This design was run with a modified .lib file in place of the original IHP SG13G2 PDK's. Gate delays, capacitances and power were changed (see the excerpt below), so these are not the results of the original IHP SG13G2. The PDK's .lef, .gds and wire RC files are unchanged.

## config.mk

```make
export PLATFORM = ihp-sg13g2
export DESIGN_NAME = sha_stream_arbiter
export DESIGN_NICKNAME = d
export VERILOG_FILES = /design/src/rtl/sha_stream_arbiter.sv
export SDC_FILE = /design/constraint.sdc
export NUM_CORES = 1
export LEC_CHECK = 0
export BUFFER_PORTS_ARGS = -buffer_cell sg13g2_buf_2
export CORE_MARGIN = 25
export CORE_UTILIZATION = 40
export CTS_CLUSTER_SIZE = 7
export DETAILED_ROUTE_END_ITERATION = 8
export GPL_TIMING_DRIVEN = 1
export HOLD_SLACK_MARGIN = 0.15
export LIB_FILES = /design/modified/sg13g2_stdcell_typ_1p20V_25C.lib
export PLACE_DENSITY = 0.81
export SLEW_MARGIN = 0
export SYNTH_ARGS = -nofsm -noshare
export SYNTH_HDL_FRONTEND = slang
export SYNTH_SLANG_ARGS = --single-unit
```

## constraint.sdc

```tcl
create_clock -name ACLK -period 1.6 [get_ports ACLK]
set_input_delay 0.08 -clock ACLK [delete_from_list [all_inputs] [get_ports ACLK]]
set_output_delay 0.08 -clock ACLK [all_outputs]
set_load 0.1 [all_outputs]
```

## src/rtl/sha_stream_arbiter.sv

```systemverilog
// sha_stream_arbiter: round-robin arbiter granting one AXI-Stream source at a time to a shared SHA-3 core
module sha_stream_arbiter #(
  parameter int N_REQ      = 4,
  parameter int DATA_WIDTH = 16,
  parameter int ID_WIDTH   = 2,
  parameter int TIMEOUT    = 4095
) (
  input  logic                        ACLK,
  input  logic                        ARESETn,
  input  logic [N_REQ-1:0]            s_tvalid,
  input  logic [N_REQ*DATA_WIDTH-1:0] s_tdata,
  input  logic [N_REQ-1:0]            s_tlast,
  input  logic [N_REQ*4-1:0]          s_tuser,
  output logic [N_REQ-1:0]            s_tready,
  output logic                        m_tvalid,
  output logic [DATA_WIDTH-1:0]       m_tdata,
  output logic                        m_tlast,
  output logic [3:0]                  m_tuser,
  output logic [ID_WIDTH-1:0]         m_tid,
  input  logic                        m_tready,
  input  logic                        digest_done,
  output logic                        busy,
  output logic                        timeout_err
);
  localparam int WW = $clog2(TIMEOUT + 2);
  typedef enum logic [1:0] {IDLE, GRANT, XFER, WAIT_DIG} state_t;
  state_t state, state_nx;
  logic [ID_WIDTH-1:0] grant, last_grant, pick;
  logic [WW-1:0] wd;
  logic [DATA_WIDTH-1:0] dat [N_REQ];
  logic [3:0] usr [N_REQ];
  logic wd_hit, beat, leave;
  for (genvar i = 0; i < N_REQ; i++) begin : g_split
    assign dat[i] = s_tdata[i*DATA_WIDTH +: DATA_WIDTH];
    assign usr[i] = s_tuser[i*4 +: 4];
  end
  assign wd_hit = (TIMEOUT != 0) && (wd == WW'(TIMEOUT));
  assign beat   = s_tvalid[grant] & m_tready;
  assign leave  = digest_done | wd_hit;
  assign m_tid  = grant;
  // lowest requester above last_grant wins; otherwise wrap to the lowest requester overall
  always_comb begin
    pick = last_grant;
    for (int k = N_REQ - 1; k >= 0; k--) if (s_tvalid[k]) pick = ID_WIDTH'(k);
    for (int k = N_REQ - 1; k >= 0; k--) if (s_tvalid[k] && ID_WIDTH'(k) > last_grant) pick = ID_WIDTH'(k);
  end
  always_ff @(posedge ACLK or negedge ARESETn)
    if (!ARESETn) state <= IDLE;
    else state <= state_nx;
  always_comb begin
    state_nx = state;
    case (state)
      IDLE:     if (|s_tvalid) state_nx = GRANT;
      GRANT:    state_nx = XFER;
      XFER:     if (beat && s_tlast[grant]) state_nx = WAIT_DIG;
      WAIT_DIG: if (leave) state_nx = IDLE;
      default:  state_nx = IDLE;
    endcase
  end
  always_ff @(posedge ACLK or negedge ARESETn)
    if (!ARESETn) begin
      grant      <= '0;
      m_tuser    <= '0;
      last_grant <= ID_WIDTH'(N_REQ - 1);
      wd         <= '0;
    end else begin
      if (state == IDLE && |s_tvalid) begin
        grant   <= pick;
        m_tuser <= usr[pick];
      end
      if (state == WAIT_DIG) begin
        wd <= leave ? '0 : wd + WW'(1);
        if (leave) last_grant <= grant;
      end
    end
  always_comb begin
    m_tvalid    = (state == XFER) & s_tvalid[grant];
    m_tdata     = m_tvalid ? dat[grant] : '0;
    m_tlast     = m_tvalid & s_tlast[grant];
    s_tready    = (state == XFER) ? N_REQ'(m_tready) << grant : '0;
    busy        = state != IDLE;
    timeout_err = (state == WAIT_DIG) & wd_hit & ~digest_done;
  end
endmodule
```

## ihp-sg13g2_excerpts/config.mk

```make
# Excerpt of ihp-sg13g2/config.mk
# A value set with ?= is a default, which the design's own settings replace.
export DONT_USE_CELLS += \
sg13g2_lgcp_1 \
sg13g2_sighold \
sg13g2_slgcp_1 \
sg13g2_dfrbp_2
export IO_PLACER_V ?= Metal2
export IO_PLACER_H ?= Metal3
export CORE_MARGIN ?= 17.5
export PLACE_DENSITY ?= 0.65
export MIN_ROUTING_LAYER    ?= Metal2
export MAX_ROUTING_LAYER    ?= Metal5
```

## ihp-sg13g2_excerpts/tech.lef

```lef
# Excerpt of ihp-sg13g2/lef/sg13g2_tech.lef
LAYER Metal1
  TYPE ROUTING ;
  DIRECTION HORIZONTAL ;
  PITCH 0.42 ;
  WIDTH 0.16 ;
END Metal1
LAYER Metal2
  TYPE ROUTING ;
  DIRECTION VERTICAL ;
  PITCH 0.48 ;
  WIDTH 0.20 ;
END Metal2
LAYER Metal3
  TYPE ROUTING ;
  DIRECTION HORIZONTAL ;
  PITCH 0.42 ;
  WIDTH 0.20 ;
END Metal3
LAYER Metal4
  TYPE ROUTING ;
  DIRECTION VERTICAL ;
  PITCH 0.48 ;
  WIDTH 0.20 ;
END Metal4
LAYER Metal5
  TYPE ROUTING ;
  DIRECTION HORIZONTAL ;
  PITCH 0.42 ;
  WIDTH 0.20 ;
END Metal5
# Excerpt of ihp-sg13g2/lef/sg13g2_stdcell.lef
SITE CoreSite
  CLASS CORE ;
  SIZE 0.48 BY 3.78 ;
END CoreSite
```

## ihp-sg13g2_excerpts/setRC.tcl

```tcl
# Excerpt of ihp-sg13g2/setRC.tcl
# kohm/um and pF/um, for estimates until the routed wires are extracted.
set_layer_rc -layer Metal2 -resistance 2.53519E-03 -capacitance 1.69121E-04
set_layer_rc -layer Metal3 -resistance 1.54329E-03 -capacitance 1.82832E-04
set_layer_rc -layer Metal4 -resistance 6.31424E-04 -capacitance 1.66454E-04
set_layer_rc -layer Metal5 -resistance 6.84051E-04 -capacitance 8.57431E-05
set_wire_rc -signal -resistance 2.07259E-03 -capacitance 1.73072E-04
set_wire_rc -clock -resistance 2.48603E-03 -capacitance 1.44812E-04
```

## ihp-sg13g2_excerpts/modified/cells.lib

```liberty
/* modified .lib (not the original values) */
/* An excerpt, not the whole library; the values are the modified ones that the flow read. It holds,
   for a selection of cell families, the type with the most total area after synthesis of the first
   run. It also covers part of the worst setup path after layout of the first run. Delay tables are
   given for some arcs of that path, cut to the rows and columns near its slews and loads. Further
   tables are examples, with their first few index points only. Everything else is left out. */
/* /design/modified/sg13g2_stdcell_typ_1p20V_25C.lib (modified) */
library (sg13g2_stdcell_typ_1p20V_25C) {
  delay_model : table_lookup;
  capacitive_load_unit (1,pf);
  leakage_power_unit : "1pW";
  time_unit : "1ns";
  voltage_unit : "1V";
  nom_voltage : 1.2;
  power_lut_template (POWER_7x7ds1) {
    variable_1 : input_transition_time;
    variable_2 : total_output_net_capacitance;
  }
  lu_table_template (TIMING_DELAY_7x7ds1) {
    variable_1 : input_net_transition;
    variable_2 : total_output_net_capacitance;
  }
  power_lut_template (passive_POWER_7x1ds1) {
    variable_1 : input_transition_time;
  }
  cell (sg13g2_a221oi_1) {
    area : 14.5152;
    cell_leakage_power : 146.806;
    pin (Y) {
      direction : "output";
      function : "!((A1*A2)+(B1*B2)+C1)";
      timing () {
        related_pin : "A1";
        timing_sense : negative_unate;
        timing_type : combinational;
        cell_rise (TIMING_DELAY_7x7ds1) {
          index_1 ("0.0186, 0.0966");
          index_2 ("0.001, 0.0234");
          values ( \
            "0.120673, 0.347305", \
            "0.152705, 0.381714" \
          );
        }
      }
    }
    pin (A1) {
      direction : "input";
      capacitance : 0.00347086;
    }
    pin (A2) {
      direction : "input";
      capacitance : 0.00351289;
    }
    pin (B1) {
      direction : "input";
      capacitance : 0.0034217;
    }
    pin (B2) {
      direction : "input";
      capacitance : 0.00353409;
    }
    pin (C1) {
      direction : "input";
      capacitance : 0.0033414;
    }
  }
  cell (sg13g2_and2_1) {
    area : 9.072;
    cell_leakage_power : 174.765;
    pin (X) {
      direction : "output";
      function : "(A*B)";
      timing () {
        related_pin : "A";
        timing_sense : positive_unate;
        timing_type : combinational;
        cell_rise (TIMING_DELAY_7x7ds1) {
          index_1 ("0.0186, 0.0966");
          index_2 ("0.001, 0.0234");
          values ( \
            "0.0835348, 0.170203", \
            "0.124094, 0.211989" \
          );
        }
      }
    }
    pin (A) {
      direction : "input";
      capacitance : 0.00284767;
    }
    pin (B) {
      direction : "input";
      capacitance : 0.00284045;
    }
  }
  cell (sg13g2_buf_1) {
    area : 7.2576;
    pin (X) {
      direction : "output";
      function : "A";
      timing () {
        related_pin : "A";
        timing_sense : positive_unate;
        timing_type : combinational;
        cell_rise (TIMING_DELAY_7x7ds1) {
          index_1 ("0.174, 0.3294");
          index_2 ("0.0648, 0.108");
          values ( \
            "0.332084, 0.471484", \
            "0.368645, 0.507882" \
          );
        }
      }
    }
    pin (A) {
      direction : "input";
      capacitance : 0.00242183;
    }
  }
  cell (sg13g2_buf_16) {
    area : 45.36;
    pin (X) {
      direction : "output";
      function : "A";
      timing () {
        related_pin : "A";
        timing_sense : positive_unate;
        timing_type : combinational;
        cell_rise (TIMING_DELAY_7x7ds1) {
          index_1 ("0.0966, 0.174");
          index_2 ("0.001, 0.3744");
          values ( \
            "0.108588, 0.19578", \
            "0.13691, 0.226441" \
          );
        }
      }
    }
    pin (A) {
      direction : "input";
      capacitance : 0.0182434;
    }
  }
  cell (sg13g2_buf_2) {
    area : 9.072;
    cell_leakage_power : 197.884;
    pin (X) {
      direction : "output";
      function : "A";
    }
    pin (A) {
      direction : "input";
      capacitance : 0.00280261;
    }
  }
  cell (sg13g2_dfrbpq_1) {
    area : 48.9888;
    cell_leakage_power : 515.621;
    pin (Q) {
      direction : "output";
      function : "IQ";
      timing () {
        related_pin : "CLK";
        timing_sense : non_unate;
        timing_type : rising_edge;
        cell_rise (TIMING_DELAY_7x7ds1) {
          index_1 ("0.0186, 0.0966");
          index_2 ("0.0234, 0.039, 0.0648, 0.108");
          values ( \
            "0.175029, 0.209249, 0.266026, 0.360464", \
            "0.205165, 0.239476, 0.29597, 0.390471" \
          );
        }
      }
    }
    pin (CLK) {
      direction : "input";
      capacitance : 0.0034344;
      internal_power () {
        rise_power (passive_POWER_7x1ds1) {
          index_1 ("0.0186, 0.0966");
          values ( \
            "0.0100526, 0.00970106" \
          );
        }
      }
    }
    pin (D) {
      direction : "input";
      capacitance : 0.00176033;
    }
    pin (RESET_B) {
      direction : "input";
      capacitance : 0.00630746;
    }
    ff (IQ,IQN) {
      clear : "RESET_B'";
      clocked_on : "CLK";
      next_state : "D";
    }
  }
  cell (sg13g2_inv_1) {
    area : 5.4432;
    cell_leakage_power : 42.2121;
    pin (Y) {
      direction : "output";
      function : "!(A)";
      timing () {
        related_pin : "A";
        timing_sense : negative_unate;
        timing_type : combinational;
        cell_rise (TIMING_DELAY_7x7ds1) {
          index_1 ("0.0186, 0.0966");
          index_2 ("0.001, 0.0234");
          values ( \
            "0.0178913, 0.0738603", \
            "0.0346551, 0.11082" \
          );
        }
      }
    }
    pin (A) {
      direction : "input";
      capacitance : 0.00332624;
    }
  }
  cell (sg13g2_mux4_1) {
    area : 38.1024;
    cell_leakage_power : 399.879;
    pin (X) {
      direction : "output";
      function : "(A0*(!S0*!S1))+(A1*(S0*!S1))+(A2*(!S0*S1))+(A3*(S0*S1))";
      timing () {
        related_pin : "A0";
        timing_sense : positive_unate;
        timing_type : combinational;
        cell_rise (TIMING_DELAY_7x7ds1) {
          index_1 ("0.0186, 0.0966, 0.174");
          index_2 ("0.001, 0.0234");
          values ( \
            "0.0921203, 0.145507", \
            "0.114199, 0.167676", \
            "0.132662, 0.186775" \
          );
        }
      }
      internal_power () {
        related_pin : "S1";
        rise_power (POWER_7x7ds1) {
          index_1 ("0.0186, 0.0966");
          index_2 ("0.001, 0.0234");
          values ( \
            "0.00587481, 0.00611118", \
            "0.0061066, 0.00639289" \
          );
        }
      }
    }
    pin (A0) {
      direction : "input";
      capacitance : 0.00392318;
    }
    pin (A1) {
      direction : "input";
      capacitance : 0.00389123;
    }
    pin (A2) {
      direction : "input";
      capacitance : 0.00392128;
    }
    pin (A3) {
      direction : "input";
      capacitance : 0.00400836;
    }
    pin (S0) {
      direction : "input";
      capacitance : 0.0116308;
    }
    pin (S1) {
      direction : "input";
      capacitance : 0.00707545;
    }
  }
  cell (sg13g2_nand2_1) {
    area : 7.2576;
    cell_leakage_power : 95.0574;
    pin (Y) {
      direction : "output";
      function : "!(A*B)";
    }
    pin (A) {
      direction : "input";
      capacitance : 0.00331882;
    }
    pin (B) {
      direction : "input";
      capacitance : 0.00342484;
    }
  }
  cell (sg13g2_nand3_1) {
    area : 9.072;
    pin (Y) {
      direction : "output";
      function : "!(A*B*C)";
      timing () {
        related_pin : "A";
        timing_sense : negative_unate;
        timing_type : combinational;
        cell_fall (TIMING_DELAY_7x7ds1) {
          index_1 ("0.3294, 0.6408");
          index_2 ("0.001, 0.0234, 0.039");
          values ( \
            "0.135183, 0.389009, 0.520155", \
            "0.17606, 0.502111, 0.659077" \
          );
        }
      }
    }
    pin (A) {
      direction : "input";
      capacitance : 0.00331174;
    }
    pin (B) {
      direction : "input";
      capacitance : 0.00346091;
    }
    pin (C) {
      direction : "input";
      capacitance : 0.00342605;
    }
  }
  cell (sg13g2_nor2_2) {
    area : 10.8864;
    pin (Y) {
      direction : "output";
      function : "!(A+B)";
      timing () {
        related_pin : "B";
        timing_sense : negative_unate;
        timing_type : combinational;
        cell_rise (TIMING_DELAY_7x7ds1) {
          index_1 ("0.174, 0.3294, 0.6408");
          index_2 ("0.001, 0.0234");
          values ( \
            "0.0503383, 0.130907", \
            "0.0622018, 0.166048", \
            "0.0777779, 0.215881" \
          );
        }
      }
    }
    pin (A) {
      direction : "input";
      capacitance : 0.00591939;
    }
    pin (B) {
      direction : "input";
      capacitance : 0.00571641;
    }
  }
  cell (sg13g2_nor2b_1) {
    area : 9.072;
    cell_leakage_power : 141.981;
    pin (Y) {
      direction : "output";
      function : "!(A+!B_N)";
    }
    pin (A) {
      direction : "input";
      capacitance : 0.00298195;
    }
    pin (B_N) {
      direction : "input";
      capacitance : 0.00231125;
    }
  }
  cell (sg13g2_o21ai_1) {
    area : 9.072;
    cell_leakage_power : 92.4472;
    pin (Y) {
      direction : "output";
      function : "!((A1+A2)*B1)";
      timing () {
        related_pin : "A1";
        timing_sense : negative_unate;
        timing_type : combinational;
        cell_rise (TIMING_DELAY_7x7ds1) {
          index_1 ("0.0186, 0.0966, 0.174");
          index_2 ("0.001, 0.0234");
          values ( \
            "0.0634994, 0.212446", \
            "0.0905809, 0.24323", \
            "0.10819, 0.269577" \
          );
        }
      }
      internal_power () {
        related_pin : "B1";
        rise_power (POWER_7x7ds1) {
          index_1 ("0.0186, 0.0966");
          index_2 ("0.001, 0.0234");
          values ( \
            "0.00131187, 0.00170969", \
            "0.00119306, 0.00152686" \
          );
        }
      }
    }
    pin (A1) {
      direction : "input";
      capacitance : 0.00407958;
    }
    pin (A2) {
      direction : "input";
      capacitance : 0.00404213;
    }
    pin (B1) {
      direction : "input";
      capacitance : 0.00388365;
    }
  }
  cell (sg13g2_or2_1) {
    area : 9.072;
    cell_leakage_power : 97.6607;
    pin (X) {
      direction : "output";
      function : "(A+B)";
      timing () {
        related_pin : "A";
        timing_sense : positive_unate;
        timing_type : combinational;
        cell_rise (TIMING_DELAY_7x7ds1) {
          index_1 ("0.0186, 0.0966");
          index_2 ("0.001, 0.0234, 0.039");
          values ( \
            "0.052421, 0.113777, 0.15417", \
            "0.0869833, 0.148826, 0.189268" \
          );
        }
      }
    }
    pin (A) {
      direction : "input";
      capacitance : 0.00345625;
    }
    pin (B) {
      direction : "input";
      capacitance : 0.00321597;
    }
  }
  cell (sg13g2_xor2_1) {
    area : 14.5152;
    cell_leakage_power : 245.807;
    pin (X) {
      direction : "output";
      function : "(A^B)";
      timing () {
        related_pin : "A";
        timing_sense : non_unate;
        timing_type : combinational;
        cell_rise (TIMING_DELAY_7x7ds1) {
          index_1 ("0.0186, 0.0966, 0.174");
          index_2 ("0.001, 0.0234");
          values ( \
            "0.0499173, 0.162067", \
            "0.0742387, 0.190202", \
            "0.0891225, 0.213886" \
          );
        }
      }
    }
    pin (A) {
      direction : "input";
      capacitance : 0.00528565;
    }
    pin (B) {
      direction : "input";
      capacitance : 0.00472476;
    }
  }
}
```

# results with the modified .lib
* Use of the excerpt's cells after synthesis of the first run *
instances and area
  cell type                      count  area (um2)
  dfrbpq_1                       23     1126.7
  mux4_1                         18     685.8
  o21ai_1                        23     208.7
  nor2b_1                        20     181.4
  nand2_1                        24     174.2
  a221oi_1                       9      130.6
  inv_1                          14     76.2
  buf_2                          6      54.4
  and2_1                         5      45.4
  nand3_1                        5      45.4
  buf_1                          6      43.5
  or2_1                          4      36.3
  xor2_1                         2      29.0
  types not in the excerpt (16)  52     564.2
  all cells                      211    3401.9

* Worst setup path after layout of the first run, arc by arc *
Loads are pin plus wire capacitance. Wire resistance can move a delay away from a plain table lookup.

start of the path
  path type = flip-flop to output port
  clock arrival at the launching flip-flop = 0.2248 ns

arcs
  cell type  arc       transitions   wire delay to the input (ns)  input slew (ns)  fanout  load capacitance (pF)  arc delay (ns)
  dfrbpq_1   CLK -> Q  rise -> rise  0.0000                        0.0517           7       0.0543                 0.2554
  buf_1      A -> X    rise -> rise  0.0003                        0.1771           6       0.0717                 0.3547
  nand3_1    A -> Y    rise -> fall  0.0007                        0.3427           2       0.0121                 0.2646
  nor2_2     B -> Y    fall -> rise  0.0000                        0.2161           1       0.0194                 0.1248
  buf_16     A -> X    rise -> rise  0.0002                        0.1056           1       0.1106                 0.1357

at the end point
  arrival = 1.3651 ns
  required time = 1.5200 ns
  setup slack = 0.1549 ns

# results with the modified .lib
==> results of run 1 <==
## flip-flops by register name, indices dropped and copies added, names as in the netlist
register    flops
m_tuser         4
m_tid           2
state           2
last_grant      2
wd             13
## cell usage after synthesis
| library cell | instances | area, um^2 |
|---|---|---|
| nor4_1 | 3 | 32.7 |
| nor4_2 | 1 | 21.8 |
| nand4_1 | 4 | 43.5 |
| o21ai_1 | 23 | 209 |
| or2_1 | 4 | 36.3 |
| a21o_1 | 4 | 50.8 |
| and4_2 | 1 | 16.3 |
| and2_1 | 5 | 45.4 |
| a221oi_1 | 9 | 131 |
| buf_8 | 1 | 23.6 |
| nand2b_1 | 5 | 45.4 |
| mux4_1 | 18 | 686 |
| buf_4 | 1 | 14.5 |
| a21oi_1 | 6 | 54.4 |
| nor3_1 | 8 | 72.6 |
| nand2_1 | 24 | 174 |
| and4_1 | 1 | 14.5 |
| and3_1 | 2 | 25.4 |
| inv_1 | 14 | 76.2 |
| a22oi_1 | 3 | 32.5 |
| xor2_1 | 2 | 29.0 |
| buf_2 | 6 | 54.4 |
| nand3_1 | 5 | 45.4 |
| or3_2 | 1 | 14.5 |
| buf_1 | 6 | 43.5 |
| nor2b_1 | 20 | 181 |
| mux2_1 | 2 | 36.3 |
| dfrbpq_1 | 23 | 1130 |
| nor2_1 | 9 | 65.3 |
## worst reg2reg max path, stage by stage (launching register included)
cell      delay [ns]
dfrbpq_1        0.23
and4_2          0.29
nand4_1         0.31
or2_1           0.18
nor3_1          0.12
nand2b_1        0.13
## stage by stage
| step | setup TNS (ns) | util, % | setup WS [ns] | total power [mW] |
|---|---|---|---|---|
| 6_report | 0 | 63.9 | 0.155 | 3.98 |
| 5_1_grt | 0 | 63.9 | 0.0194 | 4.16 |
| 4_1_cts | 0 | 63.9 | 0.128 | 4.00 |
| 3_5_place_dp | 0 | 59.6 | 0.297 | 3.78 |
| 3_3_place_gp | 0 | 59.6 | 0.374 | 3.73 |
| 2_1_floorplan | -2.02 | - | -0.140 | 3.04 |
## how the worst min path moves through the flow
stage / to / slack (ns) / cells past startpoint
after floorplan: last_grant[0] / 0.16 / 0
after global placement: wd[12] / 0.22 / 2
after detailed placement: wd[12] / 0.23 / 2
after CTS: state[0] / 0.16 / 5
after global routing: m_tid[1] / 0.19 / 4
final: state[0] / 0.15 / 5
## cell families (layout without fill, tap and decap cells)
logic type	count (synthesis)	in the layout
xor+xnor	2	2
mux	20	20
buf+inv	28	176
flops	23	23
simple gates	93	93
compound gates	45	45
## power breakdown
group | total [mW] | internal, mW | switching, mW
combinational | 2.68 | 0.902 | 1.78
clock | 0.208 | 0.0717 | 0.136
sequential | 1.09 | 0.930 | 0.164
## layout make-up
cell class	count	area [um^2]	share of cell area, %
clock buffer	5	72.6	1.37
clock inverter	1	5.44	0.102
inverter	14	76.2	1.43
multi-input combinational	160	2080	39.3
sequential	23	1130	21.2
timing repair buffer	156	1950	36.6
## routing by layer
layer / share of wire, % / wire (um) / vias to the layer above / GRT usage [%]
Metal5: 0 / 0 / - / 0
Metal3: 33 / 3770 / 83 / 8.96
Metal4: 4.1 / 472 / 0 / 0
Metal1: - / - / 1109 / -
Metal2: 63 / 7160 / 1002 / 23.6
==> metrics, run 1 <==
sequential fraction of the synthesis area between 30 and 40%; Initial Util 40.9%; Ports about 120; CTS tree built; CP Data Arrival Time between 1 and 1.5 ns; routed len/inst between 30 and 40 um; Hold Path Class input port to flip-flop; commonest non-fill, non-tap cell in the layout buf_2; synth warn 1; placed insts 336; worst path bufs/invs 2; Final Non-Filler Cells about 360; Slew HR between 80% and 90%; initial antenna violation count 0; Skew-Pair Late Insertion Delay between 0.2 and 0.25 ns; worst hold start m_tready; Final Hold Vio Count 0; DR vias around 2.2k; CP startpoint m_tid[0]; Final setup viols 0; RSZ-0062 raised after global routing false; Final Cell Area approximately 0.0053 mm^2; post-CTS setup repair buffer count 0; Fillers roughly 430; Critical Path Start Type flip-flop; P&R area growth vs syn 56.1%; max-fanout violation count 0; unique cell type count in the Yosys netlist 29; Chip Width 142 um; Top delay family on crit path buffers and inverters; DRT Pass-1 Iters 4; clock skew roughly 0.0045 ns; Slew @ Worst Pin roughly 0.38 ns; first-pass GRT wire length roughly 16000 um; crit path capture s_tready[1]; H-tree depth 2; clock buffer depth 2; residual DRC count 0; R2R setup slack approximately 0.25 ns; ANT nets after route 0; DRT Wirelength around 11000 um; well tap count 0; WHS 0.149 ns; Crit Path Class flip-flop to primary output; Worst EP required approximately 1.5 ns; main combinational cell family by area after synthesis simple AND/OR/NAND/NOR gates; max-slew violations 0; die area around 0.020 mm^2; PD cells between 700 and 800 mW/mm^2; GPL Wtd Cong between 0.5 and 0.6; clock-pin slew of the registers on the worst-case setup and hold paths around 0.060 ns; Via density 6.11; most frequent cells in the layout buf_2, nand2_1, o21ai_1, dfrbpq_1, nor2b_1; total gr overflow 0; Antenna Cells 0; Post-CTS Hold Buffers 17; crit-path max FO 7; synthesized area ~0.0034 mm^2; row cnt 24; area of the core slightly above 0.008 mm^2; P_leak 299 nW; post-synthesis mux area share about a fifth; synthesized instance count about 210; largest net degree at the start of global routing 9; XOR/XNOR Fraction of Synth Area less than 1%; R2R cell count 5; share of cells above drive strength 1 between 30 and 40%; vias in the first global route approximately 2.2k; Compound-Gate Fraction of Synth Area between 10% and 20%; simple-gate share of the synthesized area between 20% and 30%; clk sink count 23; clk root buf buf_4; reg2reg start wd[0]; R2R Path End wd[9]; GRT Resource Usage Total ~7.7%; Max IR drop VDD 6.52 mV; area post-placement between 0.004 and 0.005 mm^2; post_cts resized 0; outcome completed; period utilization 90.3%; fin nets 452; crit-path cells buf_1 > nand3_1 > nor2_2 > buf_16; post-DP HPWL just under 10000 um; critical path's slowest cell buf_1; Crit path depth 4; CTS buffer count 5; crit-path max cell delay around 0.35 ns; Max-cap violations 0; Setup crit end kind primary output; Initial DRC Count approximately 170; Yosys reg bits 23; syn_nets ~300; Peak Freq between 600 and 700 MHz; syn avg cell area 16.1 um^2; Tmin final roughly 1.4 ns; chip height 142 um; port bufs around 120
(Power assumes the default switching activity.)
==> inputs of run 2 (changes only) <==
--- a/config.mk
+++ b/config.mk
@@ -6,14 +6,17 @@
 export NUM_CORES = 1
 export LEC_CHECK = 0
 export BUFFER_PORTS_ARGS = -buffer_cell sg13g2_buf_2
+export CELL_PAD_IN_SITES_DETAIL_PLACEMENT = 0
+export CELL_PAD_IN_SITES_GLOBAL_PLACEMENT = 2
+export CORE_ASPECT_RATIO = 0.5
 export CORE_MARGIN = 25
-export CORE_UTILIZATION = 40
+export CORE_UTILIZATION = 27
 export CTS_CLUSTER_SIZE = 7
 export DETAILED_ROUTE_END_ITERATION = 8
 export GPL_TIMING_DRIVEN = 1
 export HOLD_SLACK_MARGIN = 0.15
 export LIB_FILES = /design/modified/sg13g2_stdcell_typ_1p20V_25C.lib
-export PLACE_DENSITY = 0.81
+export PLACE_DENSITY = 0.9
 export SLEW_MARGIN = 0
 export SYNTH_ARGS = -nofsm -noshare
 export SYNTH_HDL_FRONTEND = slang
# results with the modified .lib
==> run 2 against run 1 <==
  * Sequential power about the same
  * Worst setup slack got worse by 0.052 ns
  * Die area increased by 34%
  * Maximum frequency decreased by 3.5%
  * Power increased by 4.9%
  * Via count decreased by 6.7%
  * Critical path depth increased by 1
  * Non-clock buffer count decreased by 15
  * Largest cell class unchanged
  * Largest power group unchanged
==> metrics, run 2 (synthesized netlist as in run 1, its figures left out) <==
P&R area growth vs syn 54.2%; total gr overflow 0; setup ws final a little over 0.1 ns; share of cells above drive strength 1 39.0%; crit-path cells buf_1 > buf_1 > mux4_1 > nor2b_1 > buf_2; H-tree depth 2; well tap count 0; clock skew between 0.003 and 0.004 ns; clock buffer depth 2; WHS approximately 0.17 ns; biggest regs wd x13, m_tuser x4; first-pass GRT wire length between 15000 and 20000 um; Top Layer Used Metal4; Hold Crit Depth 3; routed len/inst about 33 um; DRT Wirelength 11400 um; area of the core around 0.012 mm^2; placed insts approximately 330; Worst EP required 1.52 ns; Skew-Pair Late Insertion Delay 0.17 ns; Slew HR 81.8%; Final Hold Vio Count 0; clock-pin slew of the registers on the worst-case setup and hold paths roughly 0.040 ns; Max IR drop VDD approximately 6.9 mV; ANT nets after route 0; max-fanout violation count 0; Hold Path Class input port to flip-flop; residual DRC count 0; RSZ-0062 raised after global routing false; CP Data Arrival Time 1.42 ns; CTS buffer count 5; Final Non-Filler Cells ~340; clk sink count 23; Chip Width 209 um; Max-cap violations 0; crit-path max FO 7; row cnt 20; Crit Path Class flip-flop to primary output; register with the most flip-flops wd; commonest non-fill, non-tap cell in the layout buf_2; period utilization between 90% and 100%; vias in the first global route around 2.2k; fin nets around 440; Critical Path Start Type flip-flop; GRT Resource Usage Total around 5.5%; post-DP HPWL 9980 um; Peak Freq 668 MHz; Via density 5.95; area post-placement 0.00504 mm^2; Final setup viols 0; die area between 0.02 and 0.03 mm^2; DRT Pass-1 Iters 4; crit-path max cell delay 0.30 ns; Final Cell Area between 0.005 and 0.006 mm^2; pre-CTS setup slack between 0.2 and 0.25 ns; CTS tree built; chip height 129 um; Initial DRC Count 89; GPL Wtd Cong 0.603; Metal3 Wirelength 4920 um; Antenna Cells 0; P_leak just over 600 nW; number of flip-flops in the largest register 13; most used cell, CP buf_1; port bufs around 120; outcome completed; most frequent cells in the layout buf_2, nand2_1, o21ai_1, dfrbpq_1, nor2b_1; Metal2 WL about 6300 um; PD cells 797 mW/mm^2; initial antenna violation count 0; critical path's slowest cell buf_1; Tmin final 1.50 ns; DR vias 2048; max-slew violations 0; clk root buf buf_8; Ports ~120; Initial Util between 20 and 30%; Metal4 wire length roughly 120 um; largest net degree at the start of global routing 9; R2R cell count 6; Slew @ Worst Pin 0.456 ns; Total Power 4.18 mW; Setup crit end kind primary output
[run 2: area by class of cell]
cell class / instances / area, um^2
Clock inverter: 1 / 5.44
Fill cell: 731 / 6690
Clock buffer: 5 / 118
Inverter: 14 / 76.2
Timing Repair Buffer: 141 / 1830
Sequential cell: 23 / 1130
Multi-Input combinational cell: 160 / 2080
[run 2: worst max-delay path: cells and delay by family, from the launching register on]
family / cells / cell delay (ns)
flops: 1 / 0.22
mux: 1 / 0.10
buf+inv: 3 / 0.86
simple gates: 1 / 0.08
[run 2: path summary, 6_finish.rpt]
path | start | end | slack (ns)
worst max-delay path | m_tid[1] | m_tdata[14] | 0.10
worst min-delay path | s_tuser[1] | m_tuser[1] | 0.17
worst max register to register | state[1] | wd[9] | 0.19
worst min register to register | wd[12] | wd[12] | 0.23
max in group asynchronous | ARESETn | m_tuser[1] | 0.68
min in group asynchronous | ARESETn | wd[6] | 0.56
[run 2: what timing repair did]
action / CTS / global route
gates resized for setup: 0 / 1
hold buffers: 5 / 0
hold endpoints to repair: 7 / 0
setup buffers: 0 / 0
endpoints found under the setup margin: 0 / 1
[run 2: per-stage QoR]
stage,TNS [ns],utilization (%)
final,0,43.9
after global routing,0,43.9
after CTS,0,43.9
after detailed placement,0,42.2
after global placement,0,42.2
after floorplan,-2.02,-
[run 2: per-layer routing]
layer | vias up | global-route usage (%)
Metal5 | - | 0
Metal4 | 0 | 0
Metal3 | 25 | 8.22
Metal2 | 948 | 14.4
Metal1 | 1075 | -
[run 2: power by group]
part	total [mW]	internal, mW	switching [mW]
registers	1.10	0.934	0.163
clock network	0.300	0.142	0.158
logic	2.78	0.967	1.82
total	4.18	2.04	2.14
==> inputs of run 3 (changes only) <==
--- a/config.mk
+++ b/config.mk
@@ -8,7 +8,7 @@
 export BUFFER_PORTS_ARGS = -buffer_cell sg13g2_buf_2
 export CELL_PAD_IN_SITES_DETAIL_PLACEMENT = 0
 export CELL_PAD_IN_SITES_GLOBAL_PLACEMENT = 2
-export CORE_ASPECT_RATIO = 0.5
+export CORE_ASPECT_RATIO = 1.1
 export CORE_MARGIN = 25
 export CORE_UTILIZATION = 27
 export CTS_CLUSTER_SIZE = 7
@@ -17,7 +17,7 @@
 export HOLD_SLACK_MARGIN = 0.15
 export LIB_FILES = /design/modified/sg13g2_stdcell_typ_1p20V_25C.lib
 export PLACE_DENSITY = 0.9
-export SLEW_MARGIN = 0
+export SLEW_MARGIN = 5
 export SYNTH_ARGS = -nofsm -noshare
 export SYNTH_HDL_FRONTEND = slang
 export SYNTH_SLANG_ARGS = --single-unit
# results with the modified .lib
==> run 3 against run 2 <==
  * Cell count grew 4.4%
  * Global-route usage grew 0.059 points
  * Clock skew grew 0.0024 ns
  * Worst setup slack gained 0.035 ns
  * Clock power shrank 32%
  * Maximum frequency grew 2.4%
  * Register-to-register slack gained 0.02 ns
  * Clock-buffer cell count is the same
  * Die area shrank 2.5%
  * Largest power group unchanged
  * Critical path depth shrank 1
  * Non-clock buffer count grew 15
  * Combinational power grew 3%
==> metrics, run 3 (synthesized netlist as in run 1, its figures left out) <==
largest net degree at the start of global routing 9; outcome completed; Hold Crit Depth 5; register with the most flip-flops wd; DRT Pass-1 Iters 4; clock-pin slew of the registers on the worst-case setup and hold paths about 0.05 ns; Initial Util between 20% and 30%; most frequent cells in the layout buf_2, nand2_1, o21ai_1, dfrbpq_1, nor2b_1; Comb power frac between 60 and 70%; area occupied by registers 0.00113 mm^2; Crit Path Class flip-flop to primary output; GRT Metal4 Usage less than 1%; port bufs 121; commonest non-fill, non-tap cell in the layout buf_2; WHS around 0.16 ns; PD cells ~750 mW/mm^2; reg2reg start wd[0]; crit-path max cell delay between 0.4 and 0.5 ns; Chip Width roughly 160 um; Final Cell Area 0.00553 mm^2; clk sink count 23; post-DP HPWL just under 10000 um; area of the core ~0.012 mm^2; Tmin final about 1.5 ns; row cnt 30; DR vias approximately 2.0k; die area between 0.02 and 0.03 mm^2; Multi-input gate area about 0.0021 mm^2; Worst EP required 1.52 ns; P&R area growth vs syn 62.5%; period utilization between 90% and 100%; GRT Resource Usage Total 5.52%; crit-path max FO 8; ANT nets after route 0; WHS Endpoint state[0]; max-slew violations 0; GPL Wtd Cong ~0.65; setup TNS 0 ns; chip height ~170 um; Setup crit end kind primary output; CTS buffer count 5; RSZ-0062 raised after global routing false; share of cells above drive strength 1 between 30% and 40%; Initial DRC Count around 120; R2R cell count 6; Clock Power Share under 10%; DRT Wirelength between 10000 and 15000 um; Slew @ Worst Pin between 0.4 and 0.5 ns; total gr overflow 0; vias in the first global route approximately 2.2k; worst hold start m_tready; max-fanout violation count 0; fin nets between 400 and 500; Final setup viols 0; Top delay family on crit path buffers and inverters; crit-path cells buf_1 > mux4_1 > nor2b_1 > buf_16; Antenna Cells 0; R2R Path End wd[9]; Hold Path Class input port to flip-flop; Final Hold Vio Count 0; clk root buf buf_4; Critical Path Start Type flip-flop; Max IR drop VDD between 10 and 15 mV; Ports 122; CTS tree built; Peak Freq just under 700 MHz; post-CTS setup repair buffer count 0; clock skew a little over 0.006 ns; H-tree depth 2; routed len/inst around 31 um; CP Data Arrival Time between 1 and 1.5 ns; Metal2 Usage GRT 12.5%; worst path bufs/invs 2; placed insts around 340; pre-CTS setup slack 0.226 ns; grt Metal3 use roughly a tenth; Skew-Pair Late Insertion Delay ~0.23 ns; Final Util 45.8%; Slew HR roughly 82%; clock buffer depth 2; busiest layer in global routing Metal2; Max-cap violations 0; sequential share of power a little over a quarter; area post-placement just over 0.005 mm^2; Total Power ~4.2 mW; Fillers about 730; Net Sw Power around 2.1 mW; first-pass GRT wire length between 15000 and 20000 um; P_leak approximately 610 nW; critical path's slowest cell buf_1; biggest regs wd x13, m_tuser x4; R2R setup slack about 0.21 ns; well tap count 0; Pint about 2 mW; residual DRC count 0; number of flip-flops in the largest register 13; initial antenna violation count 0; Final Non-Filler Cells ~360; Via density around 5.6; setup ws final between 0.1 and 0.15 ns; Net Sw Frac around 50%
run 3: layout make-up:
class / count / share of cell area (%)
multi-input cells: 160 / 37.8
inverters: 14 / 1.38
clock inverters: 1 / 0.0985
repair buffers: 156 / 39.1
clock buffers: 5 / 1.31
flip-flops and latches: 23 / 20.4
run 3: worst max path at each step:
stage	start	endpoint	cells past startpoint
after floorplan	m_tid[0]	m_tdata[10]	5
after global placement	wd[0]	wd[9]	6
after detailed placement	wd[0]	wd[9]	6
after CTS	m_tid[0]	m_tdata[0]	4
after global routing	m_tid[0]	m_tdata[0]	4
final	m_tid[0]	m_tdata[13]	4
run 3: repair_timing:
action,CTS,global route
endpoints found under the hold margin,9,0
gates resized for setup,0,1
endpoints found under the setup margin,0,1
hold buffers,17,0
run 3: layer usage:
layer   vias up  wire, um
Metal5        -         0
Metal4        0       116
Metal2      881      5360
Metal1     1104         -
Metal3       19      5790
run 3: worst reg2reg max path: stages (launching register included):
cell and delay [ns]:
dfrbpq_1 0.22, nand4_1 0.30, nor4_2 0.20, nand2b_1 0.22
buf_1 0.21, nor3_1 0.05, nand2b_1 0.10
run 3: power by group through the flow:
stage	combinational [mW]	clock [mW]	sequential (mW)
after floorplan	1.78	0	1.27
after global placement	2.84	0	1.09
after detailed placement	2.86	0	1.10
after CTS	2.88	0.213	1.09
after global routing	3.01	0.239	1.11
final	2.87	0.205	1.09
